==> src/rtl/branch_resolver_bht.sv <==
// Branch unit: resolves the branch condition, predicts direction from a table of 2-bit
// saturating counters indexed by PC, trains the table on resolution and keeps saturating statistics.
module branch_resolver_bht #(
  parameter int WIDTH     = 16,
  parameter int PC_WIDTH  = 16,
  parameter int ENTRIES   = 16,
  parameter int INDEX_LSB = 1,
  parameter int CNT_WIDTH = 16
) (
  input  logic                 clk,
  input  logic                 rst_n,
  input  logic                 pred_req,
  input  logic [PC_WIDTH-1:0]  pred_pc,
  output logic                 pred_valid,
  output logic                 pred_taken,
  input  logic                 res_req,
  input  logic [PC_WIDTH-1:0]  res_pc,
  input  logic                 branch,
  input  logic [2:0]           branch_funct,
  input  logic [WIDTH-1:0]     op_a,
  input  logic [WIDTH-1:0]     op_b,
  input  logic                 res_pred_taken,
  output logic                 res_valid,
  output logic                 taken,
  output logic                 mispredict,
  input  logic                 clr_stats,
  output logic [CNT_WIDTH-1:0] branch_cnt,
  output logic [CNT_WIDTH-1:0] mispred_cnt
);

  localparam int IDX_W = $clog2(ENTRIES);

  logic [1:0]       bht [ENTRIES];
  logic [IDX_W-1:0] pred_idx;
  logic [IDX_W-1:0] res_idx;
  logic             cond;
  logic             legal;
  logic             taken_c;
  logic             mispred_c;
  logic             train;
  logic             count;
  logic             unused_pc;

  assign pred_idx  = pred_pc[INDEX_LSB +: IDX_W];
  assign res_idx   = res_pc[INDEX_LSB +: IDX_W];
  assign unused_pc = ^{pred_pc, res_pc};

  always_comb begin
    cond = 1'b0;
    case (branch_funct)
      3'b000:  cond = (op_a == op_b);
      3'b001:  cond = (op_a != op_b);
      3'b010:  cond = ($signed(op_a) <  $signed(op_b));
      3'b011:  cond = ($signed(op_a) >= $signed(op_b));
      3'b100:  cond = (op_a <  op_b);
      3'b101:  cond = (op_a >= op_b);
      default: cond = 1'b0;
    endcase
  end

  // Codes 110/111 resolve not-taken and never touch the table, but still count as branches.
  assign legal     = (branch_funct[2:1] != 2'b11);
  assign taken_c   = branch & legal & cond;
  assign mispred_c = taken_c ^ res_pred_taken;
  assign train     = res_req & branch & legal;
  assign count     = res_req & branch;

  // Non-blocking update gives read-before-write for a same-cycle predict on the same index.
  always_ff @(posedge clk) begin
    if (!rst_n) begin
      for (int i = 0; i < ENTRIES; i++) bht[i] <= 2'b01;
    end else if (train) begin
      if (taken_c && bht[res_idx] != 2'b11)
        bht[res_idx] <= bht[res_idx] + 2'd1;
      else if (!taken_c && bht[res_idx] != 2'b00)
        bht[res_idx] <= bht[res_idx] - 2'd1;
    end
  end

  always_ff @(posedge clk) begin
    if (!rst_n) begin
      pred_valid <= 1'b0;
      pred_taken <= 1'b0;
      res_valid  <= 1'b0;
      taken      <= 1'b0;
      mispredict <= 1'b0;
    end else begin
      pred_valid <= pred_req;
      res_valid  <= res_req;
      if (pred_req) pred_taken <= bht[pred_idx][1];
      if (res_req) begin
        taken      <= taken_c;
        mispredict <= mispred_c;
      end
    end
  end

  always_ff @(posedge clk) begin
    if (!rst_n || clr_stats) begin
      branch_cnt  <= '0;
      mispred_cnt <= '0;
    end else if (count) begin
      if (branch_cnt != '1) branch_cnt <= branch_cnt + CNT_WIDTH'(1);
      if (mispred_c && mispred_cnt != '1) mispred_cnt <= mispred_cnt + CNT_WIDTH'(1);
    end
  end

endmodule

==> config.mk <==
export PLATFORM = ihp-sg13g2
export DESIGN_NAME = branch_resolver_bht
export DESIGN_NICKNAME = d
export VERILOG_FILES = /design/src/rtl/branch_resolver_bht.sv
export SDC_FILE = /design/constraint.sdc
export NUM_CORES = 1
export LEC_CHECK = 0
export ABC_AREA = 0
export BUFFER_PORTS_ARGS = -buffer_cell sg13g2_buf_2
export CORE_MARGIN = 20
export CORE_UTILIZATION = 56
export CTS_BUF_LIST = sg13g2_buf_4 sg13g2_buf_8 sg13g2_buf_16
export DETAILED_ROUTE_END_ITERATION = 6
export HOLD_SLACK_MARGIN = 0.15
export PLACE_DENSITY = 0.82
export SYNTH_ARGS = -nofsm -noshare
export SYNTH_HDL_FRONTEND = slang
export SYNTH_SLANG_ARGS = --single-unit
==> constraint.sdc <==
create_clock -name clk -period 2.05 [get_ports clk]
set_input_delay 0.1025 -clock clk [delete_from_list [all_inputs] [get_ports clk]]
set_output_delay 0.1025 -clock clk [all_outputs]
set_load 0.01 [all_outputs]
## After elaboration in Yosys (flattened, before gate mapping)

Memory sizes are Yosys's and may differ from the RTL's. A register that Yosys moved wholly into a read port is not among the register bits.
Cells that the tools add are included.

| cells by class | value |
|---|---|
| add/subtract/negate cells | 4 |
| order comparisons | 4 |
| equal/unequal tests | 11 |
| muxes and demuxes | 15 |
| bitwise operators | 6 |
| reduce and logical (&&, ||, !) cells | 12 |

Operators with widths:

| cell | number |
|---|---|
| adder 16 x 1 -> 16 bit, second input constant | 2 |
| greater-or-equal comparator 16 bit | 2 |
| < comparator 16 bit | 2 |
| inequality test 16 bit, second input constant | 2 |
| == test 16 bit | 1 |
| inequality test 16 bit | 1 |
| two-way mux 1 bit | 11 |
| == test 3 x 2 -> 1 bit, second input constant | 2 |
| == test 3 bit, second input constant | 2 |
| one-hot mux 1 bit (6 select lines) | 1 |
| bitwise AND 1 bit | 4 |
| two-way mux 2 bit | 2 |
| two-way mux 4 bit | 1 |
| inequality test 2 bit, second input constant | 2 |
| AND reduction 2 bit | 2 |
| == test 3 x 1 -> 1 bit, second input constant | 1 |
| logical AND 1 bit | 3 |
| zero test 1 bit | 3 |
| zero test 3 bit | 1 |
| adder 2 x 1 -> 2 bit, second input constant | 1 |
| nonzero test 2 bit | 1 |
| OR reduction 2 bit | 1 |
| subtractor 2 x 1 -> 2 bit, second input constant | 1 |
| logical OR 1 bit | 1 |
| other kinds (2) | 2 |

| word-level totals | value |
|---|---|
| register bits | 36 |
| memory bits (writable) | 32 |
| input bits | 74 |
| output and inout port bits | 37 |
| word-level logic and storage cells | 59 |
| memories | 1 |

Memory list:

| name | words | bits a word | read ports | clocked after memory_dff | wr ports | line | text |
|---|---|---|---|---|---|---|---|
| bht | 16 | 2 | 2 | 1 | 16 | 33 | `logic [1:0] bht [ENTRIES];` |

## Logic depth before layout (Yosys ltp)

Gate-level depths: netlist of run 1.

| depth | value |
|---|---|
| word-level depth | 13 |
| mapped depth | 14 |
| gate-level depth less buffers | 11 |

## Least setup slack after synthesis of run 1

OpenSTA, ideal clock, no wires.

| path | value |
|---|---|
| kind | input-to-reg |
| from | input op_b[11] |
| to | memory bht[15][0] |
| library setup time | 0.122 ns |
| arrival | 1.726 ns |
| data required time | 1.928 ns |
| setup slack | 0.202 ns |
| cell stages on the path | 13 |
| buffers on the path | 2 |
| cells stage by stage | nor2b_2 -> nor4_2 -> nand4_1 -> mux2_1 -> o21ai_1 -> nand3_1 -> a221oi_1 -> nor2_2 -> mux2_2 -> buf_8 -> buf_16 -> nor4_2 -> mux2_1 |

RTL lines:

| element | line | text |
|---|---|---|
| start: declaration | 21 | `input logic [WIDTH-1:0] op_b,` |
| end: declaration | 33 |  |

## Worst setup path in the final report of run 1

| path | value |
|---|---|
| from | register mispred_cnt[3] |
| to | register mispred_cnt[1] |

| on the way | value |
|---|---|
| longest elaborated chain between the ends | 3 |

Ends and longest elaborated chain:

| element | line | text |
|---|---|---|
| start: declaration | 28 | `output logic [CNT_WIDTH-1:0] mispred_cnt` |
| start signal: assignment | 104 | `if (mispred_c && mispred_cnt != '1) mispred_cnt <= mispred_cnt + CNT_WIDTH'(1);` |
| inequality test 16 bit | 104 |  |
| logical AND 1 bit | 104 |  |
| AND reduction 2 bit (no source line) | n/a |  |

No other way between the ends.
A chain may end at the register's enable or synchronous reset.

==> metrics, run 1 <==
status complete, but fails checks; failing checks fanout limit; CTS max path bufs 2; gate count after technology mapping 469; switch share 16.8%; GRT overflow 0; All-Layer GR Usage around 8.7%; GP Congestion slightly below 0.6; most frequent cells in the layout buf_2 (90), tiehi (69), dfrbpq_1 (67); first-pass GRT wire length approximately 26000 µm; post-DR wirelength/cell ~24 µm; final worst path period share 96.6%; Power per Cell Area about 360 nW/µm²; detailed-route wire length between 15000 and 20000 µm; clock slew at reported path FFs roughly 0.04 ns; WS Path Type reg2reg; leakage about 310 nW; Setup WS post-layout around 0.071 ns; Yosys cell types just over 40; layout cell share with drive strength beyond 1 18.8%; router iterations before antenna repair 4; port buffer count 86; Vias/cell roughly 6; worst-skew pair later-pin latency about 0.46 ns; crit path from mispred_cnt[3]$_SDFFE_PP0P_; Nets approximately 760; internal power approximately 0.0031 W; max-cap viol count 0; TritonCTS clock tree built; reg-to-reg startpoint mispred_cnt[3]$_SDFFE_PP0P_; commonest non-fill, non-tap cell in the layout buf_2; combinational share of power slightly below 8%; largest net degree at the start of global routing 17; post-synth top area share between 40% and 50%; crit path to mispred_cnt[1]$_SDFFE_PP0P_; slack of the worst reg-to-reg path 0.07 ns; Reg2Reg Depth 12; Die Wd about 160 µm; Initial Utilization 58.1%; number of global-route vias before repair roughly 4100; Reg power frac a little under half; clock sinks 69; worst hold path type in2reg; final hold viol count 0; Clock Skews approximately 0.01 ns; Highest Clock Rate between 0.5 and 0.6 GHz; initial antenna violation count 0; post-synthesis sequential area ratio between 40% and 50%; # DRC 0; dpl ws -0.128 ns; total CTS buffers 17; Avg Inst Size Synth ~18 µm²; post-detail-place hpwl between 10000 and 15000 µm; worst hold start branch_funct[0]; Inserted Diodes 0; DRT iter0 DRCs ~260; Psw 0.000636 W; Worst slew margin around 87%; Worst R2R End mispred_cnt[1]$_SDFFE_PP0P_; Worst Max-Slew Pin Slew roughly 0.33 ns; via count between 4000 and 5000; Well Taps 0; # setup viols final 0; Synth-to-Final Area Change 28.4%; Ys Warns 1; pins over their fanout limit 1; Ports between 100 and 150; Worst setup SP type register; dpl cells roughly 650; Die Y between 150 and 200 µm; post-route ant nets 0; Synth area leader dfrbpq_1; htree depth 4; CTS Root Cell buf_4; Min Hold Slack 0.194 ns; top cells by area, synth dfrbpq_1 (41%), mux2_1 (9.5%), mux4_1 (6.5%); total power around 0.0038 W; min Tclk post-route between 1.5 and 2 ns; Worst Setup End Kind register; Core Area between 10000 and 15000 µm²; #FFs+latches synth 69; Row Count 31; final count of pins violating max slew 0; Max IR drop VDD about 5500 µV; post-layout instance count excluding filler cells approximately 690; die area 26000 µm²; crit-path max FO 8; Post-Synthesis Cell Area just over 8000 µm²; clock share of power 44.8%; CP Data Arrival Time 2.32 ns; worst path required time around 2.4 ns
[cell type report]
type / instances / area [µm²]
Clock buffer: 17 / 740
Clock inverter: 11 / 59.9
Fill cell: 592 / 3610
Inverter: 17 / 92.5
Multi-Input combinational cell: 356 / 4370
Sequential cell: 69 / 3380
Tie cell: 69 / 501
Timing Repair Buffer: 153 / 1420
[Yosys cell counts]
| library cell | instances |
|---|---|
| xnor2_1 | 6 |
| buf_8 | 8 |
| buf_16 | 1 |
| xor2_1 | 17 |
| nand3b_1 | 1 |
| a221oi_1 | 9 |
| nor4_2 | 4 |
| buf_2 | 2 |
| a22oi_1 | 1 |
| nor3_1 | 10 |
| buf_4 | 2 |
| or3_2 | 1 |
| or2_1 | 2 |
| mux2_1 | 43 |
| o21ai_1 | 12 |
| and4_1 | 4 |
| nor2_1 | 39 |
| and3_2 | 2 |
| inv_1 | 17 |
| nand2b_2 | 1 |
| nand2b_1 | 39 |
| nand4_1 | 8 |
| a21oi_1 | 14 |
| nor2b_1 | 16 |
| tiehi | 1 |
| nor3_2 | 1 |
| a21o_1 | 5 |
| nand2_1 | 24 |
| or4_1 | 16 |
| mux2_2 | 1 |
| and3_1 | 4 |
| and2_1 | 30 |
| nor2_2 | 1 |
| buf_1 | 11 |
| nand3_1 | 23 |
| nor2b_2 | 4 |
| dlygate4sd2_1 | 2 |
| or2_2 | 1 |
| nor4_1 | 3 |
| dfrbpq_1 | 69 |
| mux4_1 | 14 |
[per-stage QoR]
step                cell area, µm²  setup TNS, ns  util [%]
floorplan                     8720              0         -
global placement              9500         -0.253      67.0
global route                 10600         -0.221      74.6
CTS                          10500              0      74.3
detailed placement            9500          -3.13      67.0
finish                       10600              0      74.6
[registers in the layout (all words and copies together), names as in the netlist]
signal and count:
pred_taken 1, mispred_cnt 16, res_valid 1, taken 1
bht 32, mispredict 1, branch_cnt 16, pred_valid 1
[power by group through the flow]
stage          Combinational, W  Clock [W]  Sequential [W]
2_1_floorplan          0.000193          0         0.00181
3_3_place_gp           0.000259          0         0.00181
3_5_place_dp           0.000268          0         0.00181
4_1_cts                0.000287    0.00171         0.00179
5_1_grt                0.000320    0.00178         0.00179
6_report               0.000294    0.00169         0.00179
[routing by layer]
metal | up-vias | GRT usage, % | share of wire (%) | wire [µm]
Metal1 | 2091 | - | - | -
Metal2 | 1840 | 23.2 | 54 | 8980
Metal3 | 127 | 12.8 | 42 | 6960
Metal4 | 0 | 0.105 | 4.2 | 694
Metal5 | - | 0 | 0 | 0
[kinds of logic after synthesis]
family | synth area share [%]
flip-flops | 41.1
buffers and inverters | 5.87
other | 0.0882
AO/OA/AOI/OAI | 5.36
AND/OR/NAND/NOR | 27.3
multiplexers | 16.2
XOR/XNOR | 4.06
[worst min-delay path by stage]
stage / to / cells after the start
after floorplan: pred_valid$_SDFF_PN0_ / 1
after global placement: pred_valid$_SDFF_PN0_ / 2
after detailed placement: pred_valid$_SDFF_PN0_ / 2
after CTS: pred_valid$_SDFF_PN0_ / 3
after global routing: res_valid$_SDFF_PN0_ / 3
final: mispred_cnt[14]$_SDFFE_PP0P_ / 6
[critical path: stages, from the launching register on]
cell and delay [ns]:
dfrbpq_1 0.22, and4_2 0.23, and3_2 0.17, nand3_1 0.16
nor2_2 0.10, and3_1 0.17, and2_2 0.14, and4_1 0.16
a221oi_1 0.09, buf_2 0.15, buf_1 0.10, a21oi_1 0.08
nand2b_1 0.08
[what timing repair did]
action / in CTS / in global routing
setup buffers: 0 / 2
hold buffers: 14 / 1
endpoints found under the hold margin: 50 / 1
resized for setup: 0 / 5
setup endpoints to repair: 0 / 12
(Power assumes the default switching activity.)
==> inputs of run 2 (changes only) <==
Settings changed: RECOVER_POWER set to 100.
==> metrics, run 2 (synthesized netlist as in run 1, its figures left out) <==
Highest Clock Rate slightly above 0.5 GHz; post-route ant nets 0; die area 26000 µm²; reg-to-reg startpoint mispred_cnt[3]$_SDFFE_PP0P_; crit-path max FO 8; GRT overflow 0; Nets between 700 and 800; Vias/cell 5.87; crit path to mispred_cnt[0]$_SDFFE_PP0P_; Synth-to-Final Area Change 28.3%; Clock Skews a little under 0.01 ns; crit path from mispred_cnt[3]$_SDFFE_PP0P_; Power per Cell Area around 360 nW/µm²; via count just over 4000; Well Taps 0; total power between 0.003 and 0.004 W; Inserted Diodes 0; max reg flops 32; Metal3 WL post-DR roughly 6900 µm; first-pass GRT wire length 26100 µm; CTS max path bufs 2; All-Layer GR Usage 8.73%; final count of pins violating max slew 0; min Tclk post-route ~2.0 ns; slowest stage cell, crit path and4_2; status complete, but fails checks; Ports between 100 and 150; worst path required time 2.38 ns; max-cap viol count 0; slack of the worst reg-to-reg path around 0.068 ns; post-DR wirelength/cell about 24 µm; setup tns final 0 ns; Worst Max-Slew Pin Slew around 0.33 ns; Routed Metal4 length ~700 µm; layout cell share with drive strength beyond 1 between 10% and 20%; Die Y between 150 and 200 µm; fin area around 11000 µm²; clock slew at reported path FFs 0.04 ns; Top reg by flops bht; post-detail-place hpwl approximately 13000 µm; leakage around 300 nW; commonest non-fill, non-tap cell in the layout buf_2; TritonCTS clock tree built; Reg2Reg Depth 12; slowest cell delay on critical path 0.23 ns; fillcell total about 600; # setup viols final 0; # DRC 0; highest routed layer Metal5; Worst slew margin 86.8%; Routed Metal2 length 8980 µm; number of global-route vias before repair just over 4000; utilization after layout around three quarters; Regs by FF count bht (32), branch_cnt (16), mispred_cnt (16); htree depth 4; failing checks fanout limit; initial antenna violation count 0; worst-skew pair later-pin latency 0.46 ns; Worst R2R End mispred_cnt[0]$_SDFFE_PP0P_; detailed-route wire length approximately 17000 µm; final hold viol count 0; worst hold path type in2reg; Row Count 31; GP Congestion 0.579; most frequent cells in the layout buf_2 (83), tiehi (69), dfrbpq_1 (67); Initial Utilization about three fifths; final worst path period share 96.7%; DRT iter0 DRCs 205; largest net degree at the start of global routing 17; Worst Setup End Kind register; router iterations before antenna repair 4; port buffer count between 80 and 90; Worst setup SP type register; WS Path Type reg2reg; Core Area 14200 µm²; clock sinks between 60 and 70; CP Data Arrival Time between 2 and 2.5 ns; total CTS buffers 17; CP cell instances and4_2 > and3_2 > nand3_1 > nor2_2 > and3_1 > and2_2 > and4_1 > a221oi_1 > buf_2 > buf_1 > xnor2_1 > nor2_1; Die Wd 161 µm; pins over their fanout limit 1; Post-DP Area ~9500 µm²; CTS Root Cell buf_4; Max IR drop VDD about 5500 µV
## run 2: changes by cell type in the layout (fill, tap and decap cells not counted)
cell and delta:
buf_1 +7, buf_2 -7
## run 2: timing repair
item,CTS,global route
setup endpoints to repair,0,12
setup buffers,0,2
hold buffers,14,1
resized for setup,0,5
endpoints found under the hold margin,50,1
## run 2: how the worst min path moves through the flow
stage / end / start / slack [ns] / cells after the start
after floorplan: pred_valid$_SDFF_PN0_ / pred_req / 0.19 / 1
after global placement: pred_valid$_SDFF_PN0_ / pred_req / 0.26 / 2
after detailed placement: pred_valid$_SDFF_PN0_ / pred_req / 0.27 / 2
after CTS: pred_valid$_SDFF_PN0_ / pred_req / 0.16 / 3
after global routing: res_valid$_SDFF_PN0_ / res_req / 0.20 / 3
final: mispred_cnt[14]$_SDFFE_PP0P_ / branch_funct[0] / 0.19 / 6
## run 2: per-layer routing
metal   vias to the layer above  global-route usage (%)
Metal4                        2                   0.105
Metal1                     2092                       -
Metal5                        -                       0
Metal2                     1838                    23.2
Metal3                      128                    12.8
## run 2: worst max-delay path, delay by kind of cell (launching register included)
kind                   cells  cell delay, ns
AND/OR/NAND/NOR            8            1.19
buffers and inverters      2            0.25
flip-flops                 1            0.22
AO/OA/AOI/OAI              1            0.09
XOR/XNOR                   1            0.09
## run 2: power by group
| group | total (W) | internal, W | switching [W] |
|---|---|---|---|
| clock | 0.00169 | 0.00121 | 0.000482 |
| sequential | 0.00179 | 0.00179 | 0.00000478 |
| combinational | 0.000294 | 0.000145 | 0.000148 |
| total | 0.00378 | 0.00314 | 0.000635 |
## run 2: metrics by stage
stage	worst slack (ns)	cells	hold WS, ns
finish	0.0683	692	0.195
floorplan	0.202	537	0.189
global placement	-0.0476	647	0.265
CTS	0.0774	689	0.161
global route	-0.0520	692	0.196
detailed placement	-0.128	647	0.271
## run 2: area by class of cell
cell class	count	area [µm²]	area share (%)
multi-input cells	356	4370	41.4
clock buffers	17	740	7.01
tie cells	69	501	4.74
flip-flops and latches	69	3380	32.1
clock inverters	11	59.9	0.567
repair buffers	153	1410	13.4
inverters	17	92.5	0.877
==> inputs of run 3 (changes only) <==
Clock period 2.05 ns to 1.9 ns, I/O delays scaled along.
==> metrics, run 3 (synthesized netlist as in run 1, its figures left out) <==
status complete, but fails checks; failing checks fanout limit; detailed-route wire length approximately 18000 µm; Metal3 WL post-DR 7250 µm; TritonCTS clock tree built; die area 26000 µm²; most frequent cells in the layout buf_1 (97), buf_2 (73), tiehi (69); via count 4265; worst hold path type in2reg; Routed Metal2 length ~9600 µm; CP Data Arrival Time approximately 2.2 ns; Top reg by flops bht; GRT overflow 0; Power per Cell Area 379 nW/µm²; Post-DP Area approximately 9800 µm²; total power 0.00410 W; Initial Utilization around 58%; post-route ant nets 0; Highest Clock Rate 0.542 GHz; crit path to mispred_cnt[8]$_SDFFE_PP0P_; dpl ws -0.192 ns; final hold viol count 0; max reg flops 32; WS Path Type reg2reg; CTS Root Cell buf_4; router iterations before antenna repair 4; Synth-to-Final Area Change 31.5%; Nets slightly below 800; Worst Setup End Kind register; fin area roughly 11000 µm²; Vias/cell 5.87; Reg2Reg Depth 12; Die Wd between 150 and 200 µm; largest net degree at the start of global routing 17; post-detail-place hpwl 13500 µm; reg-to-reg startpoint mispred_cnt[0]$_SDFFE_PP0P_; Worst slew margin about 87%; first-pass GRT wire length 27900 µm; GP Congestion 0.587; crit path from mispred_cnt[0]$_SDFFE_PP0P_; slack of the worst reg-to-reg path between 0.05 and 0.06 ns; Core Area 14200 µm²; max-cap viol count 0; htree depth 4; clock slew at reported path FFs approximately 0.040 ns; dpl cells 680; CTS max path bufs 2; All-Layer GR Usage 9.33%; initial antenna violation count 0; worst path required time 2.24 ns; multi-input logic area between 4000 and 5000 µm²; Die Y approximately 160 µm; # DRC 0; Ports about 110; Setup WS post-layout 0.0537 ns; Worst setup SP type register; Storage cell area about 3400 µm²; Well Taps 0; # setup viols final 0; leakage 293 nW; Worst Max-Slew Pin Slew about 0.33 ns; Routed Metal4 length 969 µm; final count of pins violating max slew 0; worst-skew pair later-pin latency between 0.4 and 0.5 ns; Clock Skews about 0.0063 ns; pins over their fanout limit 1; final worst path period share between 90% and 100%; crit-path max FO 7; Row Count 31; Worst R2R End mispred_cnt[8]$_SDFFE_PP0P_; DRT iter0 DRCs approximately 250; port buffer count 86; clock sinks roughly 70; layout cell share with drive strength beyond 1 16.3%; RSZ-0062 raised after global routing true; Regs by FF count bht (32), branch_cnt (16), mispred_cnt (16); Inserted Diodes 0; Max IR drop VDD just over 7000 µV; fillcell total slightly below 600; setup tns final 0 ns; commonest non-fill, non-tap cell in the layout buf_1; total CTS buffers 17; number of global-route vias before repair between 4000 and 5000; post-DR wirelength/cell between 20 and 25 µm; post-layout instance count excluding filler cells 726; min Tclk post-route 1.85 ns
run 3: cell count changes in the layout (fill, tap and decap cells not counted), moves of 2 or more:
cell	change
nor2b_2	+2
nor2b_1	-2
buf_2	-10
buf_8	+2
dlygate4sd3_1	-2
buf_1	+44
run 3: cell type report:
class	instances	share of cell area [%]
Clock buffer	17	6.84
Clock inverter	11	0.554
Inverter	17	0.855
Multi-Input combinational cell	356	40.6
Sequential cell	69	31.3
Tie cell	69	4.63
Timing Repair Buffer	187	15.3
run 3: critical path: stages, from the launching register on:
cell	delay [ns]
dfrbpq_1	0.18
and4_1	0.18
and3_2	0.17
nand3_1	0.13
nor2_2	0.09
and3_2	0.17
and2_2	0.12
and4_1	0.16
a221oi_1	0.10
buf_2	0.14
buf_1	0.08
nor2b_2	0.08
mux2_1	0.13
run 3: worst min-delay path by stage:
| stage | start | endpoint | slack, ns | cells after the start |
|---|---|---|---|---|
| floorplan | pred_req | pred_valid$_SDFF_PN0_ | 0.18 | 1 |
| global placement | pred_req | pred_valid$_SDFF_PN0_ | 0.26 | 2 |
| detailed placement | pred_req | pred_valid$_SDFF_PN0_ | 0.27 | 2 |
| CTS | pred_req | pred_valid$_SDFF_PN0_ | 0.15 | 3 |
| global route | pred_req | pred_valid$_SDFF_PN0_ | 0.17 | 3 |
| finish | pred_req | pred_valid$_SDFF_PN0_ | 0.19 | 3 |
run 3: power breakdown:
| group | total (W) | switching, W | internal [W] |
|---|---|---|---|
| clock network | 0.00183 | 0.000525 | 0.00130 |
| registers | 0.00194 | 0.00000509 | 0.00193 |
| logic | 0.000342 | 0.000172 | 0.000169 |
run 3: metal layers:
layer	GRT usage (%)	vias to the layer above	share of wire (%)
Metal1	-	2156	-
Metal2	24.9	1946	54
Metal3	13.4	163	41
Metal4	0.473	0	5.4
Metal5	0	-	0
run 3: per-stage QoR:
stage,hold slack [ns],utilization [%]
4_1_cts,0.154,76.0
3_5_place_dp,0.266,68.8
2_1_floorplan,0.182,-
6_report,0.193,76.3
5_1_grt,0.168,76.3
3_3_place_gp,0.258,68.8
run 3: timing repair:
| action | 4_1_cts | 5_1_grt |
|---|---|---|
| endpoints found under the hold margin | 35 | 0 |
| endpoints found under the setup margin | 1 | 16 |
| hold buffers | 13 | 0 |
| setup buffers | 0 | 5 |
| pin swaps | 0 | 4 |
| gates resized for setup | 2 | 12 |
